### config.mk
export PLATFORM = asap7
export DESIGN_NAME = sipo_pack
export DESIGN_NICKNAME = d
export VERILOG_FILES = /design/src/rtl/sipo_pack.sv
export SDC_FILE = /design/constraint.sdc
export NUM_CORES = 1
export LEC_CHECK = 0
export BUFFER_PORTS_ARGS = -buffer_cell BUFx4_ASAP7_75t_R
export CORE_ASPECT_RATIO = 0.75
export CORE_UTILIZATION = 59
export CORNER = BC
export DETAILED_ROUTE_END_ITERATION = 10
export GPL_TIMING_DRIVEN = 0
export HOLD_SLACK_MARGIN = 5.0
export PLACE_DENSITY = 0.87
export RECOVER_POWER = 50
export SLEW_MARGIN = 20
export SYNTH_ARGS = -nofsm -noshare
export SYNTH_HDL_FRONTEND = slang
export SYNTH_SLANG_ARGS = --single-unit
### constraint.sdc
# times in ps, capacitances in fF
create_clock -name clk -period 310 [get_ports clk]
set_clock_uncertainty 10 [all_clocks]
set_input_delay 62 -clock clk [delete_from_list [all_inputs] [get_ports clk]]
set_output_delay 62 -clock clk [all_outputs]
set_load 5 [all_outputs]
### src/rtl/sipo_pack.sv
// Serial-in/parallel-out packer: PE_NUM complex words per bus word; full word emits on the accepting edge.
// Output register plus assembly buffer absorb 2*PE_NUM words under backpressure; flush emits a zero-padded partial.
module sipo_pack #(
   parameter int PE_NUM     = 4,
   parameter int DATA_WIDTH = 16
) (
   input  logic                             clk,
   input  logic                             rst_n,
   input  logic                             s_in_v,
   input  logic [2*DATA_WIDTH-1:0]          s_in,
   output logic                             s_in_rdy,
   input  logic                             flush,
   output logic                             p_out_v,
   output logic [PE_NUM*2*DATA_WIDTH-1:0]   p_out,
   output logic [$clog2(PE_NUM):0]          p_out_len,
   input  logic                             p_out_rdy
);

   localparam int WW = 2 * DATA_WIDTH;
   localparam int CW = $clog2(PE_NUM) + 1;

   typedef logic [CW-1:0]                 cnt_t;
   typedef logic [PE_NUM-1:0][WW-1:0]     lanes_t;

   lanes_t asm_q;
   lanes_t asm_d;
   cnt_t   cnt_q;
   cnt_t   cnt_d;
   logic   pend_q;
   logic   pend_d;
   logic   run_q;
   logic   acc;
   logic   slot_free;
   logic   emit;

   // run_q keeps s_in_rdy low until the first edge after reset release
   assign s_in_rdy  = rst_n && run_q && (cnt_q < cnt_t'(PE_NUM)) && !pend_q;
   assign acc       = s_in_v && s_in_rdy;
   assign slot_free = !p_out_v || p_out_rdy;

   always_comb begin
      asm_d = asm_q;
      cnt_d = cnt_q;
      if (acc) begin
         asm_d[cnt_q[CW-2:0]] = s_in;
         cnt_d                = cnt_q + cnt_t'(1);
      end
      // a flush that lands exactly on word completion is redundant: the full word goes out anyway
      pend_d = pend_q || (flush && (cnt_d != cnt_t'(0)) && (cnt_d != cnt_t'(PE_NUM)));
      // only a registered flush request emits, so a partial never leaves on its own flush edge
      emit   = slot_free && ((cnt_d == cnt_t'(PE_NUM)) || pend_q);
   end

   always_ff @(posedge clk or negedge rst_n) begin
      if (!rst_n) begin
         run_q     <= 1'b0;
         asm_q     <= '0;
         cnt_q     <= '0;
         pend_q    <= 1'b0;
         p_out_v   <= 1'b0;
         p_out     <= '0;
         p_out_len <= '0;
      end else begin
         run_q <= 1'b1;
         if (emit) begin
            p_out     <= asm_d;
            p_out_len <= cnt_d;
            p_out_v   <= 1'b1;
            asm_q     <= '0;
            cnt_q     <= '0;
            pend_q    <= 1'b0;
         end else begin
            if (p_out_rdy)
               p_out_v <= 1'b0;
            asm_q  <= asm_d;
            cnt_q  <= cnt_d;
            pend_q <= pend_d;
         end
      end
   end

endmodule

==> metrics, run 1 <==
status=finished with violations; failing checks=max-capacitance violations, max-slew violations, negative setup slack; area share of the largest cell type after synthesis=0.546; # Max-Cap Violations=1; via count of the first global-routing pass=11.9k; post-synthesis instance area=184 sq um; maximum number of pins on one net before global-route repair=between 100 and 150; overall global routing resource usage=0.135; number of port buffers=169; library cells used by synthesis=22; M3 track demand over resource in global routing=0.265; total M4 wirelength after detailed routing=just over 800 um; total wirelength of the detailed-routed design=~4400 um; number of DRC markers in iteration 0=409; worst reg-to-reg setup slack=57 ps; die height=17.3 um; worst hold slack across all endpoints=10.7 ps; P_sw=0.00241 W; half-perimeter wire length after detailed placement=3170 um; nature of the critical path startpoint=input port; largest voltage drop on the vdd net=between 8 and 9 mV; FP Rows=56; routing usage on M4=0.0433; fill cell instance count of the final layout=around 1.5k; worst setup path class=input port to primary output; NumNets Final=about 1.7k; clock transition at the registers of the reported paths=12 ps; first-pass detailed-route iteration total=4; Least-Margin Pin Slew=378 ps; yosys warns=1; total power=0.00594 W; top library cells by usage in the layout, fill and taps aside=266 x TIEHIx1_ASAP7_75t_R, 265 x DFFASRHQNx1_ASAP7_75t_R, 170 x BUFx4_ASAP7_75t_R; TritonCTS clock tree=built; clk sinks=265; grt total ovfl=0; Cell Int Power=about 0.0035 W; number of buffers on the longest clock path=3; commonest non-fill, non-tap cell in the layout=TIEHIx1_ASAP7_75t_R; Max FO, Critical Path=97; Yosys top cell by area=DFFASRHQNx1_ASAP7_75t_R; share of power burned in combinational logic=0.490; M3 WL post-DR=2130 um; Static Leak=102 nW; utilization of the core after routing=0.737; sequential power share=0.313; Critical Path Max Stage Delay=40 ps; commonest register cell after synthesis=DFFASRHQNx1_ASAP7_75t_R; asr flop ratio synth=1.00; sequential area share after synthesis=0.546; layout cell share with drive strength beyond 1=0.261; final setup margin=-11.2 ps; PwrDens=26200 mW/mm^2; Top-Level Pins=170; sort of element at the end of the critical path=primary output; hold violation count in the final report=0; count of antenna diodes in the layout=0; Max stage delay cell, worst path=AND3x1_ASAP7_75t_R; mean instance size in the synthesized netlist=roughly 0.15 sq um; most used routing layer in global routing=M2; overall die area=387 sq um; required time worst endpoint=238 ps; Synth Register Bits=between 200 and 300; H-Tree Depth=1; area delta synth->final=23.2%; core region area=a little over 300 sq um; clock root buffer=BUFx4_ASAP7_75t_R; Final period util=1.04; fraction of M2 tracks used by global routing=0.334; share of total power in the clock network=0.197; detailed-route vias per instance=7.41; die width=22.4 um; wire length of the first global-routing pass=around 6700 um; antenna viol nets, final=0; Setup-failing EPs final=21; cell seen most often among critical-path stages=BUFx2_ASAP7_75t_R; Inserted Clock Buffers=29; top cells by area, synth=DFFASRHQNx1_ASAP7_75t_R 55%, OA21x2_ASAP7_75t_R 5.6%, NOR2x1_ASAP7_75t_R 4.7%, AND3x1_ASAP7_75t_R 4.7%, AO21x1_ASAP7_75t_R 4.6%; placer's final routability congestion estimate=0.601; Max-slew headroom=-0.181; Post-route DRC=0; routed via count=13.5k; starting density of the core=0.598; fmax=3.11 GHz; Clock Latency Late Sink=between 70 and 80 ps; net switching share of the total power=0.406; arrival time of data at the critical path endpoint=roughly 250 ps; min-delay worst type=input port to flip-flop; routed length per placed instance=2.40 um; critical path, cell by cell=BUFx2 > BUFx8 > BUFx2 > BUFx16f > AND3x1 > BUFx6f; Slew Limit Fails=109; M2 WL=1300 um; number of instances in the synthesized netlist=~1.2k; crit path time final=321 ps
-- worst paths after layout --
path | end | cells after the start | start
max | s_in_rdy | 6 | rst_n
min | p_out_v | 4 | p_out_rdy
max reg2reg | p_out[37] | 8 | pend_q
min reg2reg | p_out[104] | 1 | p_out[104]
max in group asynchronous | asm_q[92] | 3 | rst_n
min in group asynchronous | asm_q[110] | 4 | rst_n
-- area by class of cell --
type / instances / area [sq um] / share of cell area
inverter: 169 / 7.39 / 0.0326
sequential: 265 / 100 / 0.443
tie: 266 / 11.6 / 0.0513
multi-input combinational: 675 / 68.0 / 0.300
timing repair buffer: 181 / 18.6 / 0.0822
buffer: 102 / 8.75 / 0.0386
tap: 112 / 3.27 / 0.0144
clock buffer: 53 / 8.65 / 0.0381
-- cell usage after synthesis, drive strengths merged, types with 5 or more instances --
cell type,number
OA21,101
NAND2,6
OAI21,66
OR3,32
AND4,34
AND3,98
INV,169
AOI21,65
AO21,97
AND2,5
BUF,103
NOR3,33
OR4,36
NOR2,100
DFFASRHQN,265
-- worst max-delay path, delay by kind of cell --
kind | cells | cell delay (ps)
buf+inv | 5 | 79
simple gates | 1 | 40
-- cells by family (layout without fill, tap and decap cells) --
kind of cell / Yosys count / count (layout) / share of synthesized area
simple gates: 345 / 345 / 0.183
compound gates: 330 / 330 / 0.186
buf+inv: 272 / 505 / 0.0852
flops: 265 / 265 / 0.546
other cells: 1 / 266 / 0.000238
-- power groups by stage --
stage | clock network (W) | logic, W | registers, W
6_report | 0.00117 | 0.00291 | 0.00186
5_1_grt | 0.00121 | 0.00301 | 0.00188
4_1_cts | 0.00117 | 0.00287 | 0.00186
3_5_place_dp | 0 | 0.00286 | 0.00188
3_3_place_gp | 0 | 0.00282 | 0.00188
2_1_floorplan | 0 | 0.00213 | 0.00184
-- routing by layer --
layer,up-vias,share of wire
M6,0,0.0018
M3,1363,0.49
M2,7256,0.30
M1,4706,-
M7,-,0
M5,4,0.031
M4,177,0.18
-- sequential cells by signal (all words and copies together), names as in the netlist --
name       count
p_out_v        1
run_q          1
cnt_q          3
p_out        128
p_out_len      3
asm_q        128
pend_q         1
-- what timing repair did --
action	4_1_cts	5_1_grt
endpoints found under the setup margin	0	235
setup buffers	0	3
endpoints found under the hold margin	65	0
hold buffers	5	0
resized for setup	0	30
-- metrics by stage --
| step | cells | TNS, ps | instance area (sq um) | setup slack [ps] |
|---|---|---|---|---|
| 2_1_floorplan | 1478 | 0 | 196 | 62.3 |
| 4_1_cts | 1819 | 0 | 226 | 9.84 |
| 6_report | 1823 | -34.5 | 227 | -11.2 |
| 3_5_place_dp | 1761 | -13796 | 217 | -68.0 |
| 5_1_grt | 1823 | -173 | 227 | -17.9 |
| 3_3_place_gp | 1759 | -42711 | 216 | -175 |
Note: power is estimated with default switching activity, not from simulation.
==> run 2, diff against run 1 <==
- ABC_AREA: unset -> 1
- CORE_UTILIZATION: 59 -> 60
- GPL_ROUTABILITY_DRIVEN: unset -> 0
==> run 2 against run 1 <==
The run ends with max-slew violations unresolved. Total power down 14%. Critical path depth up 5. Area after synthesis up 19%. Non-clock buffer count up 1. Sequential cell count unchanged. Highest routed layer is now M5.
==> metrics, run 2 <==
Final period util=0.965; grt total ovfl=0; utilization of the core after routing=0.722; dpl cell area=252 sq um; post-route cell area=258 sq um; Cell Int Power=between 0.002 and 0.003 W; fmax=3.34 GHz; Max FO, Critical Path=10; simple logic cell fraction of the synthesized area=0.278; share of power burned in combinational logic=0.553; sum of negative setup slack=0 ps; NumNets Final=1921; count of antenna diodes in the layout=0; number of DRC markers in iteration 0=324; routing usage on M4=0.0320; Static Leak=138 nW; worst setup path class=flip-flop to flip-flop; yosys warns=1; Top-Level Pins=170; Clock Latency Late Sink=65 ps; clock root buffer=BUFx8_ASAP7_75t_R; sequential area share after synthesis=0.459; die width=24.1 um; antenna viol nets, final=0; placed insts=approximately 2k; area share of the largest cell type after synthesis=0.459; Setup-failing EPs final=0; clock transition at the registers of the reported paths=15 ps; most frequent cell after synthesis=DFFASRHQNx1_ASAP7_75t_R; TritonCTS clock tree=built; top cells by area, synth=DFFASRHQNx1_ASAP7_75t_R 46%, OAI21x1_ASAP7_75t_R 11%, NAND3x1_ASAP7_75t_R 9.7%, NAND2x1_ASAP7_75t_R 6.8%, AND2x4_ASAP7_75t_R 6.7%; post-cts repair resize count=0; adder and majority cell fraction of the synthesized area=0; area delta synth->final=17.8%; most used routing layer in global routing=M2; number of instances in the synthesized netlist=1427; required time worst endpoint=between 300 and 400 ps; maximum number of pins on one net before global-route repair=91; min-delay worst type=input port to async pin; number of buffers on the longest clock path=3; total wirelength of the detailed-routed design=4600 um; registers with the most flip-flops=asm_q: 128 flops, p_out: 128 flops; fill cell instance count of the final layout=1754; die height=roughly 19 um; share of total power in the clock network=0.184; P_sw=0.00232 W; core region area=357 sq um; post-synthesis instance area=about 220 sq um; layout cell share with drive strength beyond 1=0.254; setup repair after global routing missed its margin=false; first-pass detailed-route iteration total=6; Slew Limit Fails=76; worst hold slack across all endpoints=11.5 ps; Inserted Clock Buffers=15; largest family of logic cells by synthesized area=simple AND/OR/NAND/NOR gates; commonest register cell after synthesis=DFFASRHQNx1_ASAP7_75t_R; detailed-route vias per instance=between 7 and 8; overall global routing resource usage=0.124; PwrDens=19800 mW/mm^2; Least-Margin Pin Slew=388 ps; library cells used by synthesis=25; number of port buffers=around 170; top cells by instance count after synthesis=265 x DFFASRHQNx1_ASAP7_75t_R, 201 x INVx1_ASAP7_75t_R, 198 x OAI21x1_ASAP7_75t_R, 170 x NAND2x1_ASAP7_75t_R, 132 x NAND3x1_ASAP7_75t_R; status=finished with violations; sort of element at the end of the critical path=flip-flop; hold violation count in the final report=0; via count of the first global-routing pass=13.1k; commonest non-fill, non-tap cell in the layout=TIEHIx1_ASAP7_75t_R; fraction of M2 tracks used by global routing=0.302; largest voltage drop on the vdd net=12.8 mV; mean instance size in the synthesized netlist=around 0.15 sq um; top library cells by usage in the layout, fill and taps aside=266 x TIEHIx1_ASAP7_75t_R, 265 x DFFASRHQNx1_ASAP7_75t_R, 201 x INVx1_ASAP7_75t_R; # Max-Cap Violations=0; starting density of the core=0.613; routed length per placed instance=approximately 2.3 um; synthesized-area fraction occupied by xor and xnor cells=0.000732; Max-slew headroom=-0.214; crit path time final=299 ps; complex-gate fraction of the synthesized area=0.165; arrival time of data at the critical path endpoint=~330 ps; Post-route DRC=0; Yosys top cell by area=DFFASRHQNx1_ASAP7_75t_R; nature of the critical path startpoint=flip-flop; Layout Cells excl Fill=between 2k and 2.5k; asr flop ratio synth=1.00; FP Rows=60; half-perimeter wire length after detailed placement=around 3500 um; failing checks=max-slew violations; wire length of the first global-routing pass=between 7000 and 8000 um; overall die area=446 sq um; M3 track demand over resource in global routing=0.258; H-Tree Depth=1; sequential power share=0.263; routed via count=14.3k; setup repair bufs after CTS=0; clk sinks=265; Synth Register Bits=265; net switching share of the total power=0.455
-- run 2: worst max-delay path, cell delays in order (launching register included) --
cell and delay (ps):
DFFASRHQNx1_ASAP7_75t_R 55, INVx2_ASAP7_75t_R 17, NOR2x1_ASAP7_75t_R 14, NAND2x2_ASAP7_75t_R 18, NOR2x2_ASAP7_75t_R 20, NOR2x1_ASAP7_75t_R 18
NOR2x1_ASAP7_75t_R 13, AOI21x1_ASAP7_75t_R 20, BUFx3_ASAP7_75t_R 27, BUFx2_ASAP7_75t_R 35, OAI21x1_ASAP7_75t_R 13, NAND2x1_ASAP7_75t_R 11
-- run 2: final cells by class --
type / count / area (sq um) / area share
tie cells: 266 / 11.6 / 0.0451
clock buffers: 23 / 5.58 / 0.0217
inverters: 205 / 9.03 / 0.0350
clock inverters: 1 / 0.321 / 0.00124
repair buffers: 175 / 17.9 / 0.0693
well taps: 120 / 3.50 / 0.0136
multi-input cells: 847 / 97.1 / 0.377
plain buffers: 109 / 12.3 / 0.0477
flip-flops and latches: 265 / 100 / 0.390
-- run 2: kinds of logic after synthesis --
kind of cell | after synthesis
AO/OA/AOI/OAI | 330
XOR/XNOR | 1
buffers and inverters | 314
flip-flops | 265
other | 1
AND/OR/NAND/NOR | 516
-- run 2: final timing paths --
path	start	end	slack, ps	cells past startpoint
max	pend_q	p_out[32]	11	11
min	rst_n	p_out[31]	12	2
max reg2reg	pend_q	p_out[32]	11	11
min reg2reg	p_out_len[1]	p_out_len[1]	28	1
max in group asynchronous	rst_n	p_out[100]	116	3
min in group clk	flush	pend_q	17	3
-- run 2: power by group through the flow --
stage	Combinational, W	Sequential (W)	Clock [W]
after global placement	0.00278	0.00136	0
after detailed placement	0.00281	0.00136	0
after global routing	0.00292	0.00135	0.000975
after CTS	0.00282	0.00134	0.000943
final	0.00282	0.00134	0.000940
after floorplan	0.00227	0.00135	0
-- run 2: timing repair --
action,CTS,global route
endpoints found under the setup margin,184,0
hold buffers,2,2
hold endpoints to repair,27,1
-- run 2: per-layer routing --
layer	up-vias	wire length, um
M6	0	0
M7	-	0
M1	5085	-
M2	8005	1590
M4	137	574
M3	1034	2330
M5	0	106
-- run 2: per-stage QoR --
stage | total power (W) | setup slack (ps)
CTS | 0.00511 | 14.5
detailed placement | 0.00418 | -75.1
global route | 0.00524 | 2.30
global placement | 0.00414 | -223
finish | 0.00510 | 10.8
floorplan | 0.00362 | 36.7
